File: src/rtl/mold_pkg.sv
// Shared constants and FSM state type for the MoldUDP64 retransmission request generator.
package mold_pkg;

  localparam int unsigned SEQ_NUM_W_DEF = 64;
  localparam int unsigned SID_W_DEF     = 80;
  localparam int unsigned ML_W_DEF      = 16;
  localparam int unsigned REQ_BYTES     = 20;

  // Largest message count a single request can carry for a given count width.
  function automatic longint unsigned chunk_max(input int unsigned ml_w);
    return (64'd1 << ml_w) - 64'd1;
  endfunction

  localparam longint unsigned CHUNK_MAX = chunk_max(ML_W_DEF);

  typedef enum logic [1:0] {StIdle, StB0, StB1, StB2} state_e;

endpackage

File: src/rtl/miss_fifo.sv
// Synchronous FIFO of pending miss reports; also exposes the entry that follows the head.
module miss_fifo #(
  parameter int unsigned WIDTH = 8,
  parameter int unsigned DEPTH = 4
) (
  input  logic             clk,
  input  logic             nreset,
  input  logic             push_i,
  input  logic [WIDTH-1:0] wdata_i,
  input  logic             pop_i,
  output logic [WIDTH-1:0] rdata_o,
  output logic             next_valid_o,
  output logic [WIDTH-1:0] next_data_o,
  output logic             full_o,
  output logic             empty_o
);

  localparam int unsigned AW = (DEPTH > 1) ? $clog2(DEPTH) : 1;

  logic [WIDTH-1:0] mem_q [DEPTH];
  logic [AW-1:0]    rd_ptr_q, wr_ptr_q, rd_nxt;
  logic [AW:0]      count_q, count_d;

  assign rd_nxt  = rd_ptr_q + AW'(1);
  assign full_o  = (count_q == (AW+1)'(DEPTH));
  assign empty_o = (count_q == '0);
  assign rdata_o = mem_q[rd_ptr_q];

  // Entry that becomes head once the current head is popped (bypasses a same-cycle push).
  assign next_valid_o = (count_q >= (AW+1)'(2)) || ((count_q == (AW+1)'(1)) && push_i);
  assign next_data_o  = (count_q >= (AW+1)'(2)) ? mem_q[rd_nxt] : wdata_i;

  always_comb begin
    count_d = count_q;
    unique case ({push_i, pop_i})
      2'b10:   count_d = count_q + (AW+1)'(1);
      2'b01:   count_d = count_q - (AW+1)'(1);
      default: count_d = count_q;
    endcase
  end

  always_ff @(posedge clk or negedge nreset) begin
    if (!nreset) begin
      rd_ptr_q <= '0;
      wr_ptr_q <= '0;
      count_q  <= '0;
    end else begin
      count_q <= count_d;
      if (push_i) wr_ptr_q <= wr_ptr_q + AW'(1);
      if (pop_i)  rd_ptr_q <= rd_nxt;
    end
  end

  always_ff @(posedge clk) begin
    if (push_i) mem_q[wr_ptr_q] <= wdata_i;
  end

endmodule

File: src/rtl/mold_retrans_req.sv
// Turns miss reports into 20-byte MoldUDP64 request packets, split into count-limited chunks.
module mold_retrans_req
  import mold_pkg::*;
#(
  parameter int unsigned SEQ_NUM_W  = SEQ_NUM_W_DEF,
  parameter int unsigned SID_W      = SID_W_DEF,
  parameter int unsigned ML_W       = ML_W_DEF,
  parameter int unsigned FIFO_DEPTH = 4
) (
  input  logic                 clk,
  input  logic                 nreset,
  input  logic                 miss_v_i,
  input  logic [SID_W-1:0]     miss_sid_i,
  input  logic [SEQ_NUM_W-1:0] miss_seq_start_i,
  input  logic [SEQ_NUM_W-1:0] miss_cnt_i,
  output logic                 req_valid_o,
  input  logic                 req_ready_i,
  output logic [63:0]          req_data_o,
  output logic [7:0]           req_keep_o,
  output logic                 req_last_o,
  output logic [7:0]           drop_cnt_o,
  output logic                 busy_o
);

  localparam int unsigned EntW = SID_W + 2 * SEQ_NUM_W;
  localparam int unsigned PktW = 8 * REQ_BYTES;
  localparam logic [SEQ_NUM_W-1:0] ChunkMax = SEQ_NUM_W'(chunk_max(ML_W));

  state_e               state_q, state_d;
  logic [SID_W-1:0]     sid_q, sid_d;
  logic [SEQ_NUM_W-1:0] seq_q, seq_d, rem_q, rem_d;
  logic [7:0]           drop_q, drop_d;

  logic                 rpt_v, fifo_push, fifo_pop, fifo_full, fifo_empty, next_valid;
  logic [EntW-1:0]      wdata, rdata, next_data, load_ent;
  logic                 load;
  logic [SEQ_NUM_W-1:0] chunk, rem_after;
  logic [PktW-1:0]      pkt;

  assign rpt_v     = miss_v_i && (miss_cnt_i != '0);
  assign wdata     = {miss_sid_i, miss_seq_start_i, miss_cnt_i};
  assign chunk     = (rem_q > ChunkMax) ? ChunkMax : rem_q;
  assign rem_after = rem_q - chunk;
  assign fifo_pop  = (state_q == StB2) && req_ready_i && (rem_after == '0);
  assign fifo_push = rpt_v && (!fifo_full || fifo_pop);

  miss_fifo #(
    .WIDTH (EntW),
    .DEPTH (FIFO_DEPTH)
  ) u_fifo (
    .clk          (clk),
    .nreset       (nreset),
    .push_i       (fifo_push),
    .wdata_i      (wdata),
    .pop_i        (fifo_pop),
    .rdata_o      (rdata),
    .next_valid_o (next_valid),
    .next_data_o  (next_data),
    .full_o       (fifo_full),
    .empty_o      (fifo_empty)
  );

  always_comb begin
    state_d  = state_q;
    sid_d    = sid_q;
    seq_d    = seq_q;
    rem_d    = rem_q;
    load     = 1'b0;
    load_ent = rdata;
    unique case (state_q)
      StIdle: begin
        // An empty FIFO with a push lets the report start without waiting a cycle.
        if (!fifo_empty) begin
          load = 1'b1;
        end else if (fifo_push) begin
          load     = 1'b1;
          load_ent = wdata;
        end
      end
      StB0: if (req_ready_i) state_d = StB1;
      StB1: if (req_ready_i) state_d = StB2;
      StB2: begin
        if (req_ready_i) begin
          seq_d = seq_q + chunk;
          rem_d = rem_after;
          if (rem_after != '0) begin
            state_d = StB0;
          end else if (next_valid) begin
            load     = 1'b1;
            load_ent = next_data;
          end else begin
            state_d = StIdle;
          end
        end
      end
      default: state_d = StIdle;
    endcase
    if (load) begin
      sid_d   = load_ent[EntW-1 -: SID_W];
      seq_d   = load_ent[2*SEQ_NUM_W-1 -: SEQ_NUM_W];
      rem_d   = load_ent[SEQ_NUM_W-1:0];
      state_d = StB0;
    end
  end

  always_comb begin
    drop_d = drop_q;
    if (rpt_v && fifo_full && !fifo_pop && (drop_q != 8'hFF)) drop_d = drop_q + 8'd1;
  end

  // Packet byte 0 sits in the top byte of pkt; each beat puts byte k in lane k%8.
  assign pkt = {80'(sid_q), 64'(seq_q), 16'(chunk)};

  always_comb begin
    req_valid_o = 1'b0;
    req_data_o  = '0;
    req_keep_o  = '0;
    req_last_o  = 1'b0;
    unique case (state_q)
      StB0: begin
        req_valid_o = 1'b1;
        req_keep_o  = 8'hFF;
        for (int k = 0; k < 8; k++) req_data_o[8*k +: 8] = pkt[PktW-1-8*k -: 8];
      end
      StB1: begin
        req_valid_o = 1'b1;
        req_keep_o  = 8'hFF;
        for (int k = 0; k < 8; k++) req_data_o[8*k +: 8] = pkt[PktW-65-8*k -: 8];
      end
      StB2: begin
        req_valid_o = 1'b1;
        req_keep_o  = 8'h0F;
        req_last_o  = 1'b1;
        for (int k = 0; k < 4; k++) req_data_o[8*k +: 8] = pkt[PktW-129-8*k -: 8];
      end
      default: ;
    endcase
  end

  assign drop_cnt_o = drop_q;
  assign busy_o     = !fifo_empty || (state_q != StIdle);

  always_ff @(posedge clk or negedge nreset) begin
    if (!nreset) begin
      state_q <= StIdle;
      sid_q   <= '0;
      seq_q   <= '0;
      rem_q   <= '0;
      drop_q  <= '0;
    end else begin
      state_q <= state_d;
      sid_q   <= sid_d;
      seq_q   <= seq_d;
      rem_q   <= rem_d;
      drop_q  <= drop_d;
    end
  end

endmodule

File: config.mk
export PLATFORM = asap7
export DESIGN_NAME = mold_retrans_req
export DESIGN_NICKNAME = d
export VERILOG_FILES = /design/src/rtl/mold_pkg.sv /design/src/rtl/miss_fifo.sv /design/src/rtl/mold_retrans_req.sv
export SDC_FILE = /design/constraint.sdc
export NUM_CORES = 2
export LEC_CHECK = 0
export BUFFER_PORTS_ARGS = -buffer_cell BUFx2_ASAP7_75t_R
export CAP_MARGIN = 20
export CORE_MARGIN = 1.2
export CORE_UTILIZATION = 40
export CORNER = BC
export CTS_CLUSTER_SIZE = 12
export DETAILED_ROUTE_END_ITERATION = 16
export GPL_TIMING_DRIVEN = 0
export PLACE_DENSITY_LB_ADDON = 0.15
export SYNTH_ARGS = -nofsm -noshare
export SYNTH_HDL_FRONTEND = slang
export SYNTH_HIERARCHICAL = 1
export SYNTH_MINIMUM_KEEP_SIZE = 0
export SYNTH_SLANG_ARGS = --single-unit
File: constraint.sdc
# times in ps, capacitances in fF
create_clock -name clk -period 557 [get_ports clk]
set_clock_uncertainty 5 [all_clocks]
set_input_delay 27.85 -clock clk [delete_from_list [all_inputs] [get_ports clk]]
set_output_delay 27.85 -clock clk [all_outputs]
set_load 5 [all_outputs]
# Word-level counts from Yosys, hierarchy flattened
# Memory sizes are Yosys's and may differ from the RTL's.
# Cells that the tools add are included.
dict set report totals {
  ff_bits 225
  mem_bits_rw 832
  out_inout_bits 83
  wordCells 92
  memories 1
}
# name words word_bits read_ports rd_ports_with_merged_regs wr line
set mem_list {}
lappend mem_list {u_fifo.mem_q 4 208 2 0 1 miss_fifo.sv:20} ;# logic [WIDTH-1:0] mem_q [DEPTH];
dict set report classes {
  add_sub_neg 7
  n_lt_le_gt_ge 2
  n_eq_ne 12
  mux 34
  n_reduce_logical 28
}
# op count
set ops {}
lappend ops {{two-way mux 208 bit} 6}
lappend ops {{two-way mux 64 bit} 7}
lappend ops {{one-hot mux 208 bit (2 select lines)} 1}
lappend ops {{nonzero test 64 bit} 2}
lappend ops {{one-hot mux 32 bit (3 select lines)} 1}
lappend ops {{adder 64 bit} 1}
lappend ops {{greater-than comparator 64 x 16 -> 1 bit (second input constant)} 1}
lappend ops {{zero test 64 bit} 1}
lappend ops {{one-hot mux 32 bit (2 select lines)} 1}
lappend ops {{subtractor 64 bit} 1}
lappend ops {{one-hot mux 8 bit (2 select lines)} 1}
lappend ops {{two-way mux 2 bit} 6}
lappend ops {{inequality test 3 bit (second input constant)} 3}
lappend ops {{adder 8 x 1 -> 8 bit (second input constant)} 1}
lappend ops {{logical AND 1 bit} 8}
lappend ops {{two-way mux 1 bit} 8}
lappend ops {{inequality test 8 bit (second input constant)} 1}
lappend ops {{nonzero test 2 bit} 4}
lappend ops {{== test 2 bit (second input constant)} 3}
lappend ops {{one-hot mux 2 bit (3 select lines)} 1}
lappend ops {{one-hot mux 3 bit (2 select lines)} 1}
lappend ops {{AND reduction 5 bit} 1}
lappend ops {{adder 2 x 1 -> 2 bit (second input constant)} 2}
lappend ops {{== test 2 x 1 -> 1 bit (second input constant)} 2}
lappend ops {{15 further kinds} 19}

# Depth between registers and ports, before layout
dict set report logic_depth {
  ltp_word 15
  mapped_depth 21
  ltp_nobuf 15
}

# Modules after synthesis
# The synthesis kept the hierarchy.
# module n_inst cells_per_inst area_per_inst_um2 seq_area_each_um2
set modules_own_cells {}
lappend modules_own_cells {miss_fifo 1 5169 673.348 245.265}
lappend modules_own_cells {mold_retrans_req 1 2813 330.456 82.639}

# Least setup slack after synthesis
# No wires, ideal clock.
dict set report synth_path {
  path_kind {reg-to-reg}
  start {reg rem_q[44]}
  end {reg seq_q[46]}
  setup_time_ps 15.5
  arrival_time_ps 504.9
  t_required_ps 536.5
  slack_ps 31.5
  stages_incl_launch_ff 22
  path_buffers 6
  period_less_slack_ps 525.5
  path_cell_list {DFFASRHQNx1 -> AND3x1 -> AND3x1 -> AND5x2 -> BUFx6f -> BUFx12f -> BUFx12f -> BUFx2 -> NAND2x1 -> AND2x2 -> FAx1 -> AO32x1 -> OA211x2 -> OA211x2 -> OA31x2 -> OA21x2 -> BUFx6f -> OR4x1 -> BUFx6f -> OR3x1 -> OA22x2 -> OAI22x1}
}
dict set report synth_via {
  elab_chain_cells 15
}
# element line
set synth_rtl {}
lappend synth_rtl {{start, declared} mold_retrans_req.sv:31} ;# logic [SEQ_NUM_W-1:0] seq_q, seq_d, rem_q, rem_d;
lappend synth_rtl {{start signal, assigned} mold_retrans_req.sv:154} ;# rem_q <= rem_d;
lappend synth_rtl {{greater-than comparator 64 x 16 -> 1 bit} mold_retrans_req.sv:42} ;# assign chunk = (rem_q > ChunkMax) ? ChunkMax : rem_q;
lappend synth_rtl {{two-way mux 64 bit} mold_retrans_req.sv:42}
lappend synth_rtl {{subtractor 64 bit} mold_retrans_req.sv:43} ;# assign rem_after = rem_q - chunk;
lappend synth_rtl {{zero test 64 bit} mold_retrans_req.sv:44} ;# assign fifo_pop = (state_q == StB2) && req_ready_i && (rem_after == '0);
lappend synth_rtl {{logical AND 1 bit} mold_retrans_req.sv:44}
lappend synth_rtl {{logical OR 1 bit} mold_retrans_req.sv:45} ;# assign fifo_push = rpt_v && (!fifo_full || fifo_pop);
lappend synth_rtl {{logical AND 1 bit} mold_retrans_req.sv:45}
lappend synth_rtl {{logical AND 1 bit} miss_fifo.sv:30} ;# assign next_valid_o = (count_q >= (AW+1)'(2)) || ((count_q == (AW+1)'(1)) && push_i);
lappend synth_rtl {{logical OR 1 bit} miss_fifo.sv:30}
lappend synth_rtl {{two-way mux 1 bit} mold_retrans_req.sv:88} ;# end else if (next_valid) begin
lappend synth_rtl {{two-way mux 1 bit} mold_retrans_req.sv:86} ;# if (rem_after != '0) begin
lappend synth_rtl {{two-way mux 1 bit} mold_retrans_req.sv:83} ;# if (req_ready_i) begin
lappend synth_rtl {{one-hot mux 1 bit (2 select lines)} mold_retrans_req.sv:70} ;# unique case (state_q)
lappend synth_rtl {{nonzero test 2 bit (no source line)} -}
lappend synth_rtl {{AND reduction 2 bit (no source line)} -}
lappend synth_rtl {{end signal, assigned} mold_retrans_req.sv:153} ;# seq_q <= seq_d;
lappend synth_rtl {{end, declared} mold_retrans_req.sv:31}
# Parallel ways exist; a longest one is shown, timed or not. The select of a mux whose other input is x is not followed.
# A chain may end at the register's enable or synchronous reset.

# Final worst setup path
dict set report layout_path {
  start {reg rem_q[36]}
  end {reg rem_q[58]}
}
dict set report layout_via {
  elab_chain_cells 15
}
# element line
set layout_rtl {}
lappend layout_rtl {{greater-than comparator 64 x 16 -> 1 bit} mold_retrans_req.sv:42}
lappend layout_rtl {{two-way mux 64 bit} mold_retrans_req.sv:42}
lappend layout_rtl {{subtractor 64 bit (*)} mold_retrans_req.sv:43}
lappend layout_rtl {{zero test 64 bit (*)} mold_retrans_req.sv:44}
lappend layout_rtl {{logical AND 1 bit (*)} mold_retrans_req.sv:44}
lappend layout_rtl {{logical OR 1 bit (*)} mold_retrans_req.sv:45}
lappend layout_rtl {{logical AND 1 bit (*)} mold_retrans_req.sv:45}
lappend layout_rtl {{via fifo_push} mold_retrans_req.sv:34} ;# logic rpt_v, fifo_push, fifo_pop, fifo_full, fifo_empty, next_valid;
lappend layout_rtl {{logical AND 1 bit (*)} miss_fifo.sv:30}
lappend layout_rtl {{logical OR 1 bit (*)} miss_fifo.sv:30}
lappend layout_rtl {{via next_valid} mold_retrans_req.sv:34}
lappend layout_rtl {{two-way mux 1 bit} mold_retrans_req.sv:88}
lappend layout_rtl {{two-way mux 1 bit} mold_retrans_req.sv:86}
lappend layout_rtl {{two-way mux 1 bit} mold_retrans_req.sv:83}
lappend layout_rtl {{one-hot mux 1 bit (2 select lines)} mold_retrans_req.sv:70}
lappend layout_rtl {{nonzero test 2 bit (no source line)} -}
lappend layout_rtl {{AND reduction 2 bit (no source line)} -}
# Mark *: on every way through the listed nets, which the timed path passes. The rest lies on a longest branch. The select of a mux whose other input is x is not followed.

==> summary.txt <==
Worst vdd ir = 0.00529 V
Drt first pass iters = 6
Relative slew slack = 45.6%
Routed WL = 39500 um
Min cycle time layout = 560 ps
Via total after detailed routing = 91100
Critical Path RT = 620 ps
H-tree depth = 3
Least-Margin Pin Slew = 174 ps
Clk pin slew, worst setup/hold paths = 13 ps
Flip-flop and latch count after synthesis = 1057
Clock Tree Root = BUFx16f
Syn-to-layout area delta = 18.8%
Hold/Removal Path Class = primary input to flop
Final Hold Fails = 0
DP HPWL = 27700 um
# IOs = 295
Vias/cell = 8.75
DP Worst Slack = -39.6 ps
Final Util = 48.0%
Std cell rows = 184
Total track usage = 16.3%
Largest fanout on the critical path = 10
Max Cap Violations = 0
Setup ws final = -2.57 ps
Syn Inst Count = 7982
Post-synth top area share = 24.2%
Status = complete, but fails checks
Die ar. = 2760 um^2
Initial Util = 40.4%
Ratio of cells with drive above 1 in the final layout = 42.1%
Final hold slack = 18.1 ps
Global-route wire length before repair = 53400 um
Routability Congestion = 0.687
Largest net degree at the start of global routing = 70
CTS tree = built
Most frequent cell after synthesis = AO21x1
Number of CTS-inserted buffers = 98
Syn avg cell area = 0.126 um^2
CTS sink cnt = 1057
CTS Buffer Depth = 3
Number of global-route vias before repair = 78200
Initial DRC Count = 2295
Skew-Pair Late Insertion Delay = 89 ps
Die W = 52.5 um
Cell area power density = 18800 nW/um^2
Pins Over Slew Limit = 0
Warnings, synthesis = 33
# port buffers = 293
Endpoints failing setup = 11
Max Fclk = 1790 MHz
N_diodes = 0
Worst path arrival time = 622 ps
Core ar. = 2480 um^2
DRC violations left = 0
Fillcell total = 13300
Yosys cell types = 50
Register area share after synthesis = 32.7%
CP endpoint kind = flop
Post-synth top flop = DFFHQNx1
P_leak = 717 nW
GR Overflow Total = 0
Drt wl/cell = 3.79 um
RSZ-0062 raised after global routing = false
Failing checks = negative setup slack
CP Launch Type = flop
Post-route ant nets = 0
Synth cell count leaders = AO21x1 (1505), DFFHQNx1 (832), NOR2x1 (768)
Tcrit/Tclk final = 100%
Critical path type = flop to flop
Yosys top cell by area = DFFHQNx1
Nets = 10100
Ys async rst share = 21.3%
Die height = 52.5 um
Ranking of synthesized cells by area = DFFHQNx1 (24%), AO21x1 (13%), DFFASRHQNx1 (8.5%), NOR2x1 (6.7%), OAI22x1 (5.8%)
Synthesized area = 1000 um^2
flip-flops by register name, summed over array words and instances, names as in the netlist:
signal	count
seq_q	64
state_q	2
sid_q	80
u_fifo/count_q	3
rem_q	64
u_fifo/rd_ptr_q	2
drop_cnt_o	8
u_fifo/mem_q	832
u_fifo/wr_ptr_q	2
placed cells by master (no fill, tap or decap), drive strengths merged, types with 328 or more instances in the layout:
master / instances
BUF: 2492
NOR2: 768
OA211: 382
OAI22: 399
OR2: 447
NAND2: 501
DFFHQN: 832
AO21: 1505
OA21: 328
INV: 365
logic make-up after synthesis:
kind of cell	synth area share, %
AO/OA/AOI/OAI	37.7
other	0.00871
adder cells (fa/ha/maj)	0.0857
flip-flops	32.7
buffers and inverters	7.57
XOR/XNOR	0.735
AND/OR/NAND/NOR	21.2
worst max-delay path: stages (launching register included):
cell and delay [ps]:
DFFASRHQNx1 54, AND4x1 29, AND4x2 37, AND5x2 35, BUFx6f 21, BUFx12f 17
AO21x1 27, AND2x4 22, BUFx3 19, AO21x1 34, INVx1 10, OR3x1 39
NAND2x1 34, BUFx2 38, BUFx2 40, BUFx2 34, AO21x1 17
through the flow:
stage | cells | setup TNS, ps | instance area (um^2) | power [mW]
floorplan | 8205 | 0 | 1010 | 16.0
global placement | 8959 | -531 | 1050 | 18.0
detailed placement | 8962 | -520 | 1050 | 18.0
CTS | 10400 | 0 | 1190 | 22.2
global route | 10400 | 0 | 1190 | 22.9
finish | 10400 | -13.1 | 1190 | 22.4
routing by layer:
metal  up-vias  share of wire, %  global-route usage, %  wire, um
M7           -             0.051                 0.0756        20
M6           4              0.25                  0.285       100
M5          50               3.3                   3.46      1300
M4         816                14                   7.32      5650
M3        7584                46                   32.1     18300
M2       50900                36                   36.7     14100
M1       31800                 -                      -         -
cell type report:
cell class                 count  area (um^2)  area share [%]
multi-input combinational   5805          600            50.3
sequential                  1057          328            27.5
timing repair buffer        1612          119            9.94
buffer                       755         60.1            5.04
clock buffer                 125         43.8            3.67
inverter                     362         15.9            1.34
tap                          461         13.4            1.13
tie                          225         9.84           0.825
clock inverter                 8         2.62           0.220
where the power goes:
| group | total (mW) | switching, mW | internal [mW] | leakage, nW |
|---|---|---|---|---|
| sequential | 7.18 | 1.78 | 5.40 | 152 |
| combinational | 11.6 | 5.63 | 6.00 | 519 |
| clock | 3.62 | 1.25 | 2.38 | 46.4 |
| total | 22.4 | 8.66 | 13.8 | 717 |
repair_timing:
item	in CTS	in global routing
endpoints found under the hold margin	1105	0
gates resized for setup	5	3
setup buffers	3	13
hold buffers	1299	0
pin swaps	2	5
endpoints found under the setup margin	100	22
cloned	0	1
path summary, 6_finish.rpt:
path | from | endpoint | slack, ps | cells past startpoint
max | rem_q[36] | rem_q[58] | -3 | 16
min | miss_cnt_i[61] | u_fifo/mem_q[1][61] | 18 | 6
max reg2reg | rem_q[36] | rem_q[58] | -3 | 16
min reg2reg | drop_cnt_o[7] | drop_cnt_o[7] | 35 | 1
max in group asynchronous | nreset | sid_q[24] | 368 | 8
min in group asynchronous | nreset | rem_q[39] | 26 | 6
(Power assumes the default switching activity.)
